**config.mk**
```make
export PLATFORM = ihp-sg13g2
export DESIGN_NAME = alu_issue_ctrl_flat
export DESIGN_NICKNAME = d
export VERILOG_FILES = /design/src/rtl/alu_issue_ctrl_if.sv /design/src/rtl/alu_issue_ctrl.sv /design/src/flat_wrapper.sv
export SDC_FILE = /design/constraint.sdc
export NUM_CORES = 1
export LEC_CHECK = 0
export BUFFER_PORTS_ARGS = -buffer_cell sg13g2_buf_2
export CELL_PAD_IN_SITES_DETAIL_PLACEMENT = 0
export CELL_PAD_IN_SITES_GLOBAL_PLACEMENT = 1
export CORE_MARGIN = 20
export CORE_UTILIZATION = 42
export CTS_BUF_LIST = sg13g2_buf_4 sg13g2_buf_8
export CTS_CLUSTER_DIAMETER = 30
export DETAILED_ROUTE_END_ITERATION = 10
export GPL_ROUTABILITY_DRIVEN = 0
export PLACE_DENSITY_LB_ADDON = 0.1
export SLEW_MARGIN = 40
export SYNTH_ARGS = -nofsm -noshare
export SYNTH_HDL_FRONTEND = slang
export SYNTH_SLANG_ARGS = --single-unit
```
**constraint.sdc**
```tcl
create_clock -name clk -period 2.3 [get_ports clk]
set_input_delay 0.345 -clock clk [delete_from_list [all_inputs] [get_ports clk]]
set_output_delay 0.345 -clock clk [all_outputs]
set_load 0.05 [all_outputs]
```
**src/rtl/alu_issue_ctrl_if.sv**
```systemverilog
`default_nettype none
// ============================================================================
//  Module      : alu_issue_ctrl_if
//  Description : Request/response bundle between two requesters and the
//                ALU issue controller.
//                req_valid/req_ready  - per-requester request handshake
//                req_instr/ra/rb      - packed {req1, req0} payloads
//                resp_valid/ready     - per-requester response handshake
//                resp_result/branch/illegal - response payload
//  Revision    : 1.0 - initial release
// ============================================================================
interface alu_issue_ctrl_if;
    logic [1:0]   req_valid;
    logic [1:0]   req_ready;
    logic [63:0]  req_instr;
    logic [127:0] req_ra;
    logic [127:0] req_rb;
    logic [1:0]   resp_valid;
    logic [1:0]   resp_ready;
    logic [63:0]  resp_result;
    logic         resp_branch;
    logic         resp_illegal;

    // Requester side
    modport master (
        output req_valid, req_instr, req_ra, req_rb, resp_ready,
        input  req_ready, resp_valid, resp_result, resp_branch, resp_illegal
    );

    // Controller side
    modport slave (
        input  req_valid, req_instr, req_ra, req_rb, resp_ready,
        output req_ready, resp_valid, resp_result, resp_branch, resp_illegal
    );
endinterface
`default_nettype wire

```
**src/rtl/alu_issue_ctrl.sv**
```systemverilog
`default_nettype none
// ============================================================================
//  Module      : alu_issue_ctrl
//  Description : Two-requester round-robin front end for a combinational ALU.
//                Accepts one instruction at a time, decodes it into ALU
//                fields, holds the ALU inputs for ALU_LAT cycles, captures
//                the result and returns it to the originating requester.
//                Unsupported opcodes bypass the ALU and return illegal.
//  Ports       : clk, rst         - clock, synchronous active-high reset
//                bus (slave)      - request/response handshake bundle
//                alu_*            - decoded fields and operands to the ALU
//                alu_result/branch- combinational ALU outputs
//                busy             - high whenever not idle
//  Revision    : 1.0 - initial release
// ============================================================================
module alu_issue_ctrl #(
    parameter int ALU_LAT = 1
) (
    input  logic               clk,
    input  logic               rst,
    alu_issue_ctrl_if.slave    bus,
    output logic [5:0]         alu_opcode,
    output logic [9:0]         alu_xo,
    output logic [8:0]         alu_xoxo,
    output logic               alu_aa,
    output logic [15:0]        alu_si,
    output logic [13:0]        alu_ds,
    output logic [63:0]        alu_rs,
    output logic [63:0]        alu_rt,
    input  logic [63:0]        alu_result,
    input  logic               alu_branch,
    output logic               busy
);

    localparam logic [1:0] c_IDLE  = 2'd0;
    localparam logic [1:0] c_ISSUE = 2'd1;
    localparam logic [1:0] c_RESP  = 2'd2;

    localparam logic [3:0] c_LAT_M1 = 4'(ALU_LAT - 1);

    logic [1:0]  r_state;
    logic        r_last;      // requester granted most recently
    logic        r_owner;     // requester that owns the in-flight operation
    logic [31:0] r_instr;
    logic [63:0] r_ra;
    logic [63:0] r_rb;
    logic [3:0]  r_cnt;
    logic [63:0] r_result;
    logic        r_branch;
    logic        r_illegal;

    logic        w_gid;
    logic        w_accept;
    logic        w_take;
    logic [31:0] w_sel_instr;
    logic [63:0] w_sel_ra;
    logic [63:0] w_sel_rb;
    logic        w_sel_ok;

    function automatic logic op_supported(input logic [5:0] op);
        case (op)
            6'd14, 6'd15, 6'd18, 6'd19, 6'd24, 6'd26, 6'd28, 6'd31, 6'd32,
            6'd34, 6'd36, 6'd37, 6'd38, 6'd40, 6'd42, 6'd44, 6'd58, 6'd62:
                op_supported = 1'b1;
            default:
                op_supported = 1'b0;
        endcase
    endfunction

    // Round-robin: on contention the requester not granted last wins;
    // a lone valid requester always wins.
    always_comb begin
        if (&bus.req_valid) begin
            w_gid = ~r_last;
        end else begin
            w_gid = bus.req_valid[1];
        end
    end

    assign w_accept      = (r_state == c_IDLE) && !rst && (|bus.req_valid);
    assign bus.req_ready = w_accept ? (w_gid ? 2'b10 : 2'b01) : 2'b00;

    assign w_sel_instr = w_gid ? bus.req_instr[63:32] : bus.req_instr[31:0];
    assign w_sel_ra    = w_gid ? bus.req_ra[127:64]   : bus.req_ra[63:0];
    assign w_sel_rb    = w_gid ? bus.req_rb[127:64]   : bus.req_rb[63:0];
    assign w_sel_ok    = op_supported(w_sel_instr[31:26]);

    // Only the owner's resp_ready can retire the response.
    assign w_take = (r_state == c_RESP) && bus.resp_ready[r_owner];

    always_ff @(posedge clk) begin
        if (rst) begin
            r_state   <= c_IDLE;
            r_last    <= 1'b1;     // requester 0 wins the first contention
            r_owner   <= 1'b0;
            r_instr   <= 32'd0;
            r_ra      <= 64'd0;
            r_rb      <= 64'd0;
            r_cnt     <= 4'd0;
            r_result  <= 64'd0;
            r_branch  <= 1'b0;
            r_illegal <= 1'b0;
        end else begin
            case (r_state)
                c_IDLE: begin
                    if (w_accept) begin
                        r_instr <= w_sel_instr;
                        r_ra    <= w_sel_ra;
                        r_rb    <= w_sel_rb;
                        r_owner <= w_gid;
                        r_last  <= w_gid;
                        if (w_sel_ok) begin
                            r_state <= c_ISSUE;
                            r_cnt   <= c_LAT_M1;
                        end else begin
                            // Unsupported opcode skips the ALU entirely.
                            r_state   <= c_RESP;
                            r_result  <= 64'd0;
                            r_branch  <= 1'b0;
                            r_illegal <= 1'b1;
                        end
                    end
                end
                c_ISSUE: begin
                    if (r_cnt == 4'd0) begin
                        r_result  <= alu_result;
                        r_branch  <= alu_branch;
                        r_illegal <= 1'b0;
                        r_state   <= c_RESP;
                    end else begin
                        r_cnt <= r_cnt - 4'd1;
                    end
                end
                c_RESP: begin
                    if (w_take) begin
                        r_state   <= c_IDLE;
                        r_result  <= 64'd0;
                        r_branch  <= 1'b0;
                        r_illegal <= 1'b0;
                    end
                end
                default: begin
                    r_state <= c_IDLE;
                end
            endcase
        end
    end

    // ALU fields are presented only while issuing; zero otherwise.
    always_comb begin
        alu_opcode = 6'd0;
        alu_xo     = 10'd0;
        alu_xoxo   = 9'd0;
        alu_aa     = 1'b0;
        alu_si     = 16'd0;
        alu_ds     = 14'd0;
        alu_rs     = 64'd0;
        alu_rt     = 64'd0;
        if (r_state == c_ISSUE) begin
            alu_opcode = r_instr[31:26];
            alu_aa     = r_instr[1];
            alu_rs     = r_ra;
            alu_rt     = r_rb;
            if (r_instr[31:26] == 6'd31) begin
                // Two extended-opcode forms use the 9-bit field.
                if ((r_instr[9:1] == 9'd266) || (r_instr[9:1] == 9'd40)) begin
                    alu_xoxo = r_instr[9:1];
                end else begin
                    alu_xo = r_instr[10:1];
                end
            end
            if ((r_instr[31:26] == 6'd58) || (r_instr[31:26] == 6'd62)) begin
                alu_ds = r_instr[15:2];
            end else begin
                alu_si = r_instr[15:0];
            end
        end
    end

    logic w_unused_bits;
    assign w_unused_bits = ^r_instr[25:16];

    assign bus.resp_valid   = (r_state == c_RESP) ? (r_owner ? 2'b10 : 2'b01) : 2'b00;
    assign bus.resp_result  = r_result;
    assign bus.resp_branch  = r_branch;
    assign bus.resp_illegal = r_illegal;
    assign busy             = (r_state != c_IDLE);

endmodule
`default_nettype wire

```
**src/flat_wrapper.sv**
```systemverilog
// flat-port wrapper written by rule: the top's interface ports become plain ports
module alu_issue_ctrl_flat 
#(
    parameter int ALU_LAT = 1
)
  (clk, rst, alu_opcode, alu_xo, alu_xoxo, alu_aa, alu_si, alu_ds, alu_rs, alu_rt, alu_result, alu_branch, busy, bus_req_valid, bus_req_instr, bus_req_ra, bus_req_rb, bus_resp_ready, bus_req_ready, bus_resp_valid, bus_resp_result, bus_resp_branch, bus_resp_illegal);
  alu_issue_ctrl_if bus_i ();
  input  logic clk;
  input  logic rst;
  output logic [5:0] alu_opcode;
  output logic [9:0] alu_xo;
  output logic [8:0] alu_xoxo;
  output logic alu_aa;
  output logic [15:0] alu_si;
  output logic [13:0] alu_ds;
  output logic [63:0] alu_rs;
  output logic [63:0] alu_rt;
  input  logic [63:0] alu_result;
  input  logic alu_branch;
  output logic busy;
  input wire logic [$bits(bus_i.req_valid)-1:0] bus_req_valid;
  input wire logic [$bits(bus_i.req_instr)-1:0] bus_req_instr;
  input wire logic [$bits(bus_i.req_ra)-1:0] bus_req_ra;
  input wire logic [$bits(bus_i.req_rb)-1:0] bus_req_rb;
  input wire logic [$bits(bus_i.resp_ready)-1:0] bus_resp_ready;
  output wire logic [$bits(bus_i.req_ready)-1:0] bus_req_ready;
  output wire logic [$bits(bus_i.resp_valid)-1:0] bus_resp_valid;
  output wire logic [$bits(bus_i.resp_result)-1:0] bus_resp_result;
  output wire logic [$bits(bus_i.resp_branch)-1:0] bus_resp_branch;
  output wire logic [$bits(bus_i.resp_illegal)-1:0] bus_resp_illegal;
  assign bus_i.req_valid = bus_req_valid;
  assign bus_i.req_instr = bus_req_instr;
  assign bus_i.req_ra = bus_req_ra;
  assign bus_i.req_rb = bus_req_rb;
  assign bus_i.resp_ready = bus_resp_ready;
  assign bus_req_ready = bus_i.req_ready;
  assign bus_resp_valid = bus_i.resp_valid;
  assign bus_resp_result = bus_i.resp_result;
  assign bus_resp_branch = bus_i.resp_branch;
  assign bus_resp_illegal = bus_i.resp_illegal;
  alu_issue_ctrl #(.ALU_LAT(ALU_LAT)) u_core (.clk(clk), .rst(rst), .bus(bus_i), .alu_opcode(alu_opcode), .alu_xo(alu_xo), .alu_xoxo(alu_xoxo), .alu_aa(alu_aa), .alu_si(alu_si), .alu_ds(alu_ds), .alu_rs(alu_rs), .alu_rt(alu_rt), .alu_result(alu_result), .alu_branch(alu_branch), .busy(busy));
endmodule
```
# Word level (Yosys, flattened, before mapping)
# Memories as Yosys holds them, arrays and structs flattened.
# Cells that the tools add are included.
[totals]
regBits = 234
rom_bits = 64
inputBits = 391
elab_cells = 91
mem_count = 1
[mem_list]
columns = ["name", "depth", "word_bits", "rd", "rd_ports_with_merged_regs", "wr", "line_no", "text"]
rows = [
  ["(name not given)", 64, 1, 1, 0, 0, "alu_issue_ctrl.sv:61", "case (op)"],
]
[op_classes]
addsub = 1
order_cmp = 1
n_eq_ne = 13
n_mux = 47
n_bitwise = 1
reduce_logical = 17
[op_table]
columns = ["cell", "n"]
rows = [
  ["$mux W64", 8],
  ["$pmux W64 S3", 1],
  ["$mux W16", 2],
  ["$mux W32", 1],
  ["$mux W10", 3],
  ["$mux W14", 2],
  ["$mux W9", 3],
  ["$mux W2", 8],
  ["$eq A6 B6 Y1 const B", 2],
  ["$mux W4", 3],
  ["$mux W1", 11],
  ["$eq A9 B6 Y1 const B", 1],
  ["$eq A9 B9 Y1 const B", 1],
  ["$ne A2 B1 Y1 const B", 4],
  ["$pmux W4 S2", 1],
  ["$eq A6 B5 Y1 const B", 1],
  ["$mux W6", 1],
  ["$pmux W1 S3", 2],
  ["$pmux W2 S3", 1],
  ["$reduce_and A5 Y1", 1],
  ["$logic_not A4 Y1", 1],
  ["$ne A2 B2 Y1 const B", 2],
  ["$reduce_and A2 Y1", 2],
  ["$reduce_and A4 Y1", 1],
  ["other kinds (13)", 17],
]

# Logic depth before layout (Yosys ltp)
# Gate-level depths: netlist of run 1.
# An unclocked memory read counts as a cell.
[depth]
depth_word = 7
ltp_mapped = 9

# Least setup slack after synthesis of run 1
# OpenSTA, ideal clock, no wires.
[synth_timing]
kind = "reg2out"
start = "reg u_core.r_state[1]"
end = "out bus_req_ready[0]"
arrival_time_ns = 1.401
setup_slack_ns = 0.554
stages_incl_launch_ff = 7
path_buffers = 3
path_cell_list = "dfrbpq_1 or2_1 or2_1 buf_2 buf_4 buf_1 nor3_1"
[synth_between]
elab_chain_len = 4
[synth_lines]
columns = ["element", "line_no", "text"]
rows = [
  ["start, declared", "alu_issue_ctrl.sv:41", "logic [1:0] r_state;"],
  ["start signal, assigned", "alu_issue_ctrl.sv:93", "r_state <= c_IDLE;"],
  ["start signal, assigned", "alu_issue_ctrl.sv:113", "r_state <= c_ISSUE;"],
  ["start signal, assigned", "alu_issue_ctrl.sv:117", "r_state <= c_RESP;"],
  ["$logic_not A2 Y1", "alu_issue_ctrl.sv:80", "assign w_accept = (r_state == c_IDLE) && !rst && (|bus.req_valid);"],
  ["$logic_and A1 B1 Y1 (2 in series)", "alu_issue_ctrl.sv:80", ""],
  ["$mux W2", "alu_issue_ctrl.sv:81", "assign bus.req_ready = w_accept ? (w_gid ? 2'b10 : 2'b01) : 2'b00;"],
  ["end, declared", "flat_wrapper.sv:26", "output wire logic [$bits(bus_i.req_ready)-1:0] bus_req_ready;"],
]
# No other way between the ends.

# Final worst setup path of run 1
[layout_timing]
start = "reg u_core.r_state[0]"
end = "out alu_rs[17]"
[layout_between]
elab_chain_len = 2
[layout_lines]
columns = ["element", "line_no", "text"]
rows = [
  ["$eq A2 B1 Y1", "alu_issue_ctrl.sv:159", "if (r_state == c_ISSUE) begin"],
  ["$mux W64", "alu_issue_ctrl.sv:159", ""],
  ["end, declared", "flat_wrapper.sv:16", "output logic [63:0] alu_rs;"],
]
# No other way between the ends.

==> key figures, run 1 <==
Outcome
  • Status: finished with violations
  • Violated checks: max-fanout violations

CTS
  • CTS Buf Count: 91
  • Clock Path Buffers: 3
  • Worst skew pair latency: 0.33 ns
  • Setup Fix Bufs, Post-CTS: 0
  • CTS Root Cell: buf_8
  • CTS Hold Bufs: 0
  • Max H-tree Level: 4
  • CTS clk-pin slew, worst paths: 0.02 ns
  • CTS resizes: 0
  • CTS tree: done
  • Clk sinks: 224

Routing
  • Post-route ant nets: 0
  • Drt drc: 0
  • Detailed Route Iter0 Violations: 694
  • 1st-pass router iterations: 4
  • Total wire length: 73900 um
  • Via density: 5.15
  • Vias: 14000
  • Post-DR wirelength/cell: 27.2 um

Timing
  • Final Hold Viols: 0
  • Max-slew headroom: 79.7%
  • RSZ-0062 raised after global routing: no
  • Max Transition Viols Final: 0
  • Final setup viols: 0
  • Layout Skew: 0.00702 ns
  • WHS: 0.256 ns
  • Min cycle time layout: 2.01 ns
  • F_max: 497 MHz
  • Final worst-path cycle share: 87.4%
  • Setup Total Neg Slack: 0 ns
  • Max-fanout violation count: 1
  • Worst-margin pin slew: 0.509 ns

Yosys
  • Gate count after technology mapping: 1655
  • Sequential element share of the synthesized area: 43.1%
  • Ys flop type: dfrbpq_1
  • Synth Warn #: 1
  • Synth Register Bits: 224
  • Post-synth cell types: 34
  • Cell taking the most area after synthesis: dfrbpq_1
  • Top cell type's share of synthesized area: 43.1%
  • Synth area leaders: dfrbpq_1 43%, mux2_1 11%, nor2_1 9.0%
  • Synth Cell Area: 25500 um2
  • Syn avg cell area: 15.4 um2

Place
  • Area after DPL: 32800 um2
  • Detail Placement HPWL: 62200 um
  • Buffers added on ports: 620

Worst setup path
  • CP max stage delay: 0.21 ns
  • Critical Path AT: 1.67 ns
  • Worst Setup Start Kind: flip-flop
  • Critical Path End Type: output pin
  • Worst path most repeated cell: buf_1
  • Critical R2R Launch: u_core.r_last
  • Crit-path cells: nor2b_2, buf_1, buf_2, buf_1, buf_1, and2_1, buf_2
  • FF-to-FF End: u_core.r_ra[24]
  • Critical path's top delay family: buffers and inverters
  • Critical Path Sink: alu_rs[17]
  • Crit Path Max Fanout: 8
  • R2R cell count: 9
  • Slowest CP cell: nor2b_2
  • Bufs and invs on worst path: 5
  • Setup CP Type: flip-flop to output pin
  • CP Data Required Time: 1.96 ns
  • Setup crit start: u_core.r_state[0]
  • Cell count along the critical path: 7
  • R2R Setup Slk: 0.54 ns

Floorplanning
  • Io pins: 646
  • Die width: 286 um
  • Die Span Y: 286 um
  • Site Rows: 64
  • Initial Utilization: 42.8%
  • Core Area: 59500 um2
  • Die area: 81900 um2
  • TAP cells: 0

GRT
  • Global-route wire length before repair: 108000 um
  • Gr usage total: 11.5%
  • Vias in the first global route: 15200
  • Largest net degree at the start of global routing: 17
  • Grt ovf: 0
  • Antenna violations before repair: 0

Pwr
  • Peak VDD IR: 5.88 mV
  • Power share of the clock group: 36.6%
  • Sequential power share: 45.4%
  • Leakage: 1680 nW
  • Combinational fraction of design power: 18.0%
  • PwrDens: 382 nW/um2
  • Net switching power figure: 0.00325 W
  • Internal: 0.0103 W
  • Sw frac: 24.0%

Run
  • Max-Cap Viols: 0

Finish
  • Final non-filler cell area: 35500 um2
  • Most frequent cells in the layout: 634 x buf_2, 317 x nor2_1, 224 x dfrbpq_1, 224 x tiehi, 201 x buf_1
  • Post-Route Utilization: 59.7%
  • Share of layout cells above drive strength 1: 29.9%
  • Nets: 3057
  • Commonest non-fill, non-tap cell in the layout: buf_2
  • Antenna cell count: 0
  • Area growth, synth to finish: 39.4%

Hold path
  • Hold Path Class: input port to flip-flop
[kinds of logic after synthesis]
group                  synth area share (%)
and+or+nand+nor                        31.4
DFF                                    43.1
buffers and inverters                  8.13
AOI/OAI and AO/OA                      6.62
muxes                                  10.7
other                                0.0570
[cells in the mapped netlist, types with 10 or more instances]
master,n
buf_2,54
nor2_1,317
and2_1,165
buf_1,65
nand2_1,146
a21o_1,69
nor4_2,41
dfrbpq_1,224
inv_1,72
o21ai_1,71
nor4_1,29
nor2b_1,10
nand2b_1,10
buf_4,16
nor3_1,158
mux2_1,150
[worst register-to-register path: cells and delay by family, from the launching register on]
family | cells | stage delay [ns]
buffers and inverters | 4 | 0.88
and+or+nand+nor | 4 | 0.36
muxes | 1 | 0.21
DFF | 1 | 0.18
[registers in the layout (all words and copies together) (netlist names)]
signal / flops
u_core.r_ra: 64
u_core.r_state: 2
u_core.r_instr: 22
u_core.bus.resp_result: 64
u_core.r_owner: 1
u_core.bus.resp_illegal: 1
u_core.r_cnt: 4
u_core.r_last: 1
u_core.bus.resp_branch: 1
u_core.r_rb: 64
[how the worst min path moves through the flow]
stage                     cells past startpoint             from                         end  slack, ns
after floorplan                               2  u_core.r_cnt[3]             u_core.r_cnt[3]       0.28
after global placement                        2   u_core.r_ra[5]              u_core.r_ra[5]       0.30
after detailed placement                      2  u_core.r_ra[54]             u_core.r_ra[54]       0.30
after CTS                                     4   alu_result[23]  u_core.bus.resp_result[23]       0.22
after global routing                          4   alu_result[18]  u_core.bus.resp_result[18]       0.21
final                                         4   alu_result[27]  u_core.bus.resp_result[27]       0.26
[layout make-up]
cell class / instances / area, um2
clock inverters: 40 / 269
repair buffers: 841 / 7320
flip-flops and latches: 224 / 11000
tie cells: 229 / 1660
inverters: 72 / 392
multi-input cells: 1207 / 12400
fillers: 3403 / 23900
clock buffers: 105 / 2480
[power groups by stage]
stage / Sequential [W] / Clock (W) / Combinational (W)
floorplan: 0.00627 / 0 / 0.00159
global placement: 0.00618 / 0 / 0.00240
detailed placement: 0.00620 / 0 / 0.00243
CTS: 0.00616 / 0.00500 / 0.00244
global route: 0.00620 / 0.00520 / 0.00268
finish: 0.00616 / 0.00497 / 0.00243
[metal layers]
layer   wire length (um)  GRT usage (%)  vias to the layer above
Metal2             39400           28.1                     6332
Metal4              1060          0.169                        4
Metal3             33500           18.7                      170
Metal1                 -              -                     7492
Metal5                37              0                        -
[stage by stage]
stage          total power (W)  cells  setup slack, ns
2_1_floorplan          0.00785   1882            0.554
3_3_place_gp           0.00858   2572            0.328
3_5_place_dp           0.00863   2573            0.278
4_1_cts                 0.0136   2718            0.241
5_1_grt                 0.0141   2718           0.0964
6_report                0.0136   2718            0.290
Note: power is estimated with default switching activity, not from simulation.
==> run 2, diff against run 1 <==
--- a/config.mk
+++ b/config.mk
@@ -14,7 +14,7 @@
 export CTS_CLUSTER_DIAMETER = 30
 export DETAILED_ROUTE_END_ITERATION = 10
 export GPL_ROUTABILITY_DRIVEN = 0
-export PLACE_DENSITY_LB_ADDON = 0.1
+export PLACE_DENSITY = 0.95
 export SLEW_MARGIN = 40
 export SYNTH_ARGS = -nofsm -noshare
 export SYNTH_HDL_FRONTEND = slang
==> key figures, run 2 (synthesized netlist as in run 1, its figures left out) <==
Timing
  • Final Hold Viols: 0 (unchanged)
  • RSZ-0062 raised after global routing: no (unchanged)
  • F_max: 491 MHz (was 497 MHz)
  • Worst-margin pin slew: 0.452 ns (was 0.509 ns)
  • WHS: 0.256 ns (about the same)
  • Max-slew headroom: 82.0% (was 79.7%)
  • Final setup viols: 0 (unchanged)
  • Max Transition Viols Final: 0 (unchanged)
  • Max-fanout violation count: 1 (unchanged)
  • Layout Skew: 0.0132 ns (was 0.00702 ns)
  • Final worst-path cycle share: 88.5% (was 87.4%)
  • Setup Total Neg Slack: 0 ns (unchanged)
  • Min cycle time layout: 2.04 ns (was 2.01 ns)

Floorplanning
  • Site Rows: 64 (unchanged)
  • TAP cells: 0 (unchanged)
  • Die width: 286 um (unchanged)
  • Core Area: 59500 um2 (unchanged)
  • Io pins: 646 (unchanged)
  • Die area: 81900 um2 (unchanged)
  • Initial Utilization: 42.8% (unchanged)
  • Die Span Y: 286 um (unchanged)

Hold path
  • Hold Path Class: input port to flip-flop (unchanged)

Routing
  • Post-route ant nets: 0 (unchanged)
  • Total wire length: 76000 um (was 73900 um)
  • Detailed Route Iter0 Violations: 886 (was 694)
  • Routed wl Metal3: 32400 um (was 33500 um)
  • DRT Metal2 WL: 41700 um (was 39400 um)
  • Vias: 14400 (was 14000)
  • 1st-pass router iterations: 5 (was 4)
  • Metal4 Routed Length: 1830 um (was 1060 um)
  • Drt drc: 0 (unchanged)
  • Post-DR wirelength/cell: 27.9 um (was 27.2 um)
  • Top Metal Used: Metal4 (was Metal5)
  • Via density: 5.29 (was 5.15)

Place
  • Detail Placement HPWL: 63500 um (was 62200 um)
  • Area after DPL: 32900 um2 (was 32800 um2)
  • Placed cells: 2581 (was 2573)
  • Buffers added on ports: 620 (unchanged)

Pwr
  • Leakage: 1720 nW (was 1680 nW)
  • Power share of the clock group: 36.5% (was 36.6%)
  • Peak VDD IR: 6.24 mV (was 5.88 mV)
  • Sw frac: 24.0% (about the same)
  • Internal: 0.0104 W (was 0.0103 W)
  • Net switching power figure: 0.00328 W (was 0.00325 W)
  • Sequential power share: 45.2% (was 45.4%)
  • Combinational fraction of design power: 18.3% (was 18.0%)
  • PwrDens: 383 nW/um2 (was 382 nW/um2)

Finish
  • Share of layout cells above drive strength 1: 30.7% (was 29.9%)
  • Nets: 3060 (was 3057)
  • Commonest non-fill, non-tap cell in the layout: buf_2 (unchanged)
  • Antenna cell count: 0 (unchanged)
  • Area growth, synth to finish: 39.9% (was 39.4%)
  • Finished Layout Cells: 2723 (was 2718)
  • Final non-filler cell area: 35600 um2 (was 35500 um2)
  • Post-Route Utilization: 59.9% (was 59.7%)
  • Most frequent cells in the layout: 654 x buf_2, 317 x nor2_1, 224 x dfrbpq_1, 224 x tiehi, 185 x buf_1 (was 634 x buf_2, 317 x nor2_1, 224 x dfrbpq_1, 224 x tiehi, 201 x buf_1)

Worst setup path
  • Crit Path Max Fanout: 8 (unchanged)
  • Setup CP Type: flip-flop to output pin (unchanged)
  • Slowest CP cell: nor2b_2 (unchanged)
  • CP max stage delay: 0.29 ns (was 0.21 ns)
  • Bufs and invs on worst path: 4 (was 5)
  • Critical Path AT: 1.69 ns (was 1.67 ns)
  • Critical path's top delay family: buffers and inverters (unchanged)
  • Crit-path cells: nor2b_2, buf_1, buf_1, buf_1, and2_1, buf_2 (was nor2b_2, buf_1, buf_2, buf_1, buf_1, and2_1, buf_2)
  • Critical Path End Type: output pin (unchanged)
  • R2R Setup Slk: 0.58 ns (was 0.54 ns)
  • Worst Setup Start Kind: flip-flop (unchanged)
  • CP Data Required Time: 1.96 ns (about the same)
  • Worst path most repeated cell: buf_1 (unchanged)

CTS
  • CTS Root Cell: buf_8 (unchanged)
  • Setup Fix Bufs, Post-CTS: 0 (unchanged)
  • CTS tree: done (unchanged)
  • Clock Path Buffers: 3 (unchanged)
  • Worst skew pair latency: 0.33 ns (about the same)
  • CTS Buf Count: 86 (was 91)
  • CTS Hold Bufs: 0 (unchanged)
  • Max H-tree Level: 4 (unchanged)
  • CTS clk-pin slew, worst paths: 0.02 ns (about the same)
  • Clk sinks: 224 (unchanged)
  • CTS resizes: 0 (unchanged)

Outcome
  • Violated checks: max-fanout violations (unchanged)
  • Status: finished with violations (unchanged)

GRT
  • Global-route wire length before repair: 110000 um (was 108000 um)
  • Largest net degree at the start of global routing: 17 (unchanged)
  • Gr usage total: 11.7% (was 11.5%)
  • Grt ovf: 0 (unchanged)
  • Vias in the first global route: 15100 (was 15200)
  • Antenna violations before repair: 0 (unchanged)

Run
  • Max-Cap Viols: 0 (unchanged)
==> run 2: cell count changes in the layout (fill, tap and decap cells not counted), sizes merged <==
| cell | delta |
|---|---|
| buf | +10 |
| inv | -5 |
==> run 2: per-stage QoR <==
stage               setup slack, ns  total power [W]
floorplan                     0.554          0.00785
global placement              0.416          0.00860
detailed placement            0.376          0.00868
CTS                           0.213           0.0137
global route                  0.113           0.0142
finish                        0.264           0.0137
==> run 2: worst register-to-register path, stage by stage (launching register included) <==
cell	delay (ns)
dfrbpq_1	0.20
nand2b_1	0.32
nor3_2	0.47
buf_4	0.25
buf_2	0.14
nand2_1	0.08
o21ai_1	0.05
a21o_1	0.10
==> run 2: worst paths after layout <==
kind,from,endpoint,cells past startpoint
worst max register to register,u_core.r_state[1],u_core.bus.resp_result[16],7
worst min register to register,u_core.r_rb[21],u_core.r_rb[21],2
worst min-delay path,alu_branch,u_core.bus.resp_branch,4
worst max-delay path,u_core.r_state[0],alu_rs[44],6
==> run 2: layout make-up <==
| type | instances | area (um2) |
|---|---|---|
| fill | 3224 | 23800 |
| multi-input combinational | 1207 | 12400 |
| sequential | 224 | 11000 |
| timing repair buffer | 849 | 7460 |
| clock buffer | 107 | 2520 |
| tie | 229 | 1660 |
| inverter | 72 | 392 |
| clock inverter | 35 | 221 |
==> run 2: metal layers <==
metal / vias to the layer above / GRT usage [%]
Metal1: 7517 / -
Metal2: 6608 / 30.0
Metal3: 269 / 18.0
Metal4: 0 / 0.216
Metal5: - / 0
==> run 2: power groups by stage <==
stage / clock (W) / sequential, W / combinational [W]
floorplan: 0 / 0.00627 / 0.00159
global placement: 0 / 0.00619 / 0.00241
detailed placement: 0 / 0.00621 / 0.00247
CTS: 0.00501 / 0.00617 / 0.00249
global route: 0.00522 / 0.00621 / 0.00273
finish: 0.00499 / 0.00617 / 0.00250
==> run 3, diff against run 2 <==
--- a/config.mk
+++ b/config.mk
@@ -5,14 +5,14 @@
 export SDC_FILE = /design/constraint.sdc
 export NUM_CORES = 1
 export LEC_CHECK = 0
-export BUFFER_PORTS_ARGS = -buffer_cell sg13g2_buf_2
 export CELL_PAD_IN_SITES_DETAIL_PLACEMENT = 0
 export CELL_PAD_IN_SITES_GLOBAL_PLACEMENT = 1
 export CORE_MARGIN = 20
-export CORE_UTILIZATION = 42
+export CORE_UTILIZATION = 53
 export CTS_BUF_LIST = sg13g2_buf_4 sg13g2_buf_8
 export CTS_CLUSTER_DIAMETER = 30
 export DETAILED_ROUTE_END_ITERATION = 10
+export DONT_BUFFER_PORTS = 1
 export GPL_ROUTABILITY_DRIVEN = 0
 export PLACE_DENSITY = 0.95
 export SLEW_MARGIN = 40
==> key figures, run 3 (synthesized netlist as in run 1, its figures left out) <==
Outcome
  • Status: finished with violations (unchanged)
  • Violated checks: max-fanout violations (unchanged)

Hold path
  • Hold Path Class: input port to flip-flop (unchanged)
  • Hold path depth: 1 (was 4)

GRT
  • Antenna violations before repair: 0 (unchanged)
  • Largest net degree at the start of global routing: 165 (was 17)
  • Global-route wire length before repair: 96600 um (was 110000 um)
  • Vias in the first global route: 12400 (was 15100)
  • Gr usage total: 12.5% (was 11.7%)
  • Grt ovf: 0 (unchanged)

CTS
  • CTS resizes: 0 (unchanged)
  • CTS tree: done (unchanged)
  • CTS Root Cell: buf_8 (unchanged)
  • Setup Fix Bufs, Post-CTS: 0 (unchanged)
  • Worst skew pair latency: 0.33 ns (about the same)
  • CTS clk-pin slew, worst paths: 0.03 ns (was 0.02 ns)
  • CTS Hold Bufs: 0 (unchanged)
  • CTS Buf Count: 85 (was 86)
  • Max H-tree Level: 4 (unchanged)
  • Clock Path Buffers: 3 (unchanged)
  • Clk sinks: 224 (unchanged)

Timing
  • Setup Total Neg Slack: 0 ns (unchanged)
  • WHS: 0.0901 ns (was 0.256 ns)
  • RSZ-0062 raised after global routing: no (unchanged)
  • Max Transition Viols Final: 0 (unchanged)
  • F_max: 491 MHz (about the same)
  • Max-fanout violation count: 1 (unchanged)
  • Min cycle time layout: 2.03 ns (was 2.04 ns)
  • Final setup viols: 0 (unchanged)
  • Final worst-path cycle share: 88.5% (about the same)
  • Worst-margin pin slew: 0.550 ns (was 0.452 ns)
  • Final setup margin: 0.265 ns (was 0.264 ns)
  • Final Hold Viols: 0 (unchanged)
  • Layout Skew: 0.00974 ns (was 0.0132 ns)
  • Max-slew headroom: 78.1% (was 82.0%)

Worst setup path
  • CP Data Required Time: 1.96 ns (about the same)
  • Worst Setup Start Kind: flip-flop (unchanged)
  • Critical Path End Type: output pin (unchanged)
  • Critical Path AT: 1.69 ns (about the same)
  • Setup CP Type: flip-flop to output pin (unchanged)
  • Crit Path Max Fanout: 8 (unchanged)
  • R2R cell count: 10 (was 7)

Pwr
  • Total power: 0.0131 W (was 0.0137 W)
  • Peak VDD IR: 5.57 mV (was 6.24 mV)
  • PwrDens: 438 nW/um2 (was 383 nW/um2)
  • Leakage: 1230 nW (was 1720 nW)

Routing
  • Post-route ant nets: 0 (unchanged)
  • Via density: 5.86 (was 5.29)
  • Post-DR wirelength/cell: 31.6 um (was 27.9 um)
  • Total wire length: 66200 um (was 76000 um)
  • Detailed Route Iter0 Violations: 724 (was 886)
  • Vias: 12300 (was 14400)
  • Drt drc: 0 (unchanged)
  • 1st-pass router iterations: 5 (unchanged)

Finish
  • Most frequent cells in the layout: 317 x nor2_1, 224 x dfrbpq_1, 224 x tiehi (was 654 x buf_2, 317 x nor2_1, 224 x dfrbpq_1, 224 x tiehi, 185 x buf_1)
  • Nets: 2434 (was 3060)
  • Area growth, synth to finish: 17.8% (was 39.9%)
  • Antenna cell count: 0 (unchanged)
  • Commonest non-fill, non-tap cell in the layout: nor2_1 (was buf_2)
  • Share of layout cells above drive strength 1: 10.4% (was 30.7%)
  • Final non-filler cell area: 30000 um2 (was 35600 um2)

Floorplanning
  • Core Area: 47200 um2 (was 59500 um2)
  • Site Rows: 57 (was 64)
  • Initial Utilization: 54.0% (was 42.8%)
  • Die Span Y: 259 um (was 286 um)
  • Die area: 67200 um2 (was 81900 um2)
  • Io pins: 646 (unchanged)
  • Die width: 259 um (was 286 um)
  • TAP cells: 0 (unchanged)

Run
  • Max-Cap Viols: 0 (unchanged)

Place
  • Place WS: 0.211 ns (was 0.376 ns)
  • Area after DPL: 27300 um2 (was 32900 um2)
  • Detail Placement HPWL: 54200 um (was 63500 um)
  • Buffers added on ports: 0 (was 620)
==> run 3: cell type report <==
type	instances	area [um2]
Fill cell	2464	17200
Sequential cell	224	11000
Timing Repair Buffer	224	1900
Clock inverter	36	236
Inverter	72	392
Tie cell	229	1660
Clock buffer	103	2430
Multi-Input combinational cell	1207	12400
==> run 3: power by group <==
part	internal, W	switching [W]
Sequential	0.00597	0.000360
Clock	0.00333	0.00153
Combinational	0.000715	0.00123
==> run 3: layer usage <==
metal   vias up  wire length, um  GRT usage [%]
Metal1     6256                -              -
Metal2     5739            34200           31.0
Metal3      273            30000           20.2
Metal4        0             1960         0.0512
Metal5        -                0              0
==> run 3: stage by stage <==
| stage | utilization (%) | std cells |
|---|---|---|
| after global placement | 57.9 | 1954 |
| after global routing | 63.6 | 2095 |
| final | 63.6 | 2095 |
| after detailed placement | 58.0 | 1956 |
| after floorplan | - | 1882 |
| after CTS | 63.6 | 2095 |
==> run 3: worst paths after layout <==
kind | endpoint | from | slack, ns
worst min register to register | u_core.r_ra[36] | u_core.r_ra[36] | 0.31
worst max register to register | u_core.r_rb[40] | u_core.r_last | 0.40
worst max-delay path | alu_ds[4] | u_core.r_state[0] | 0.27
worst min-delay path | u_core.r_rb[11] | rst | 0.09
==> run 3: critical path: stages, from the launching register on <==
cell,delay [ns]
dfrbpq_1,0.21
nor2b_2,0.26
buf_1,0.25
buf_1,0.20
nand2_1,0.14
nor2_1,0.08
buf_1,0.23
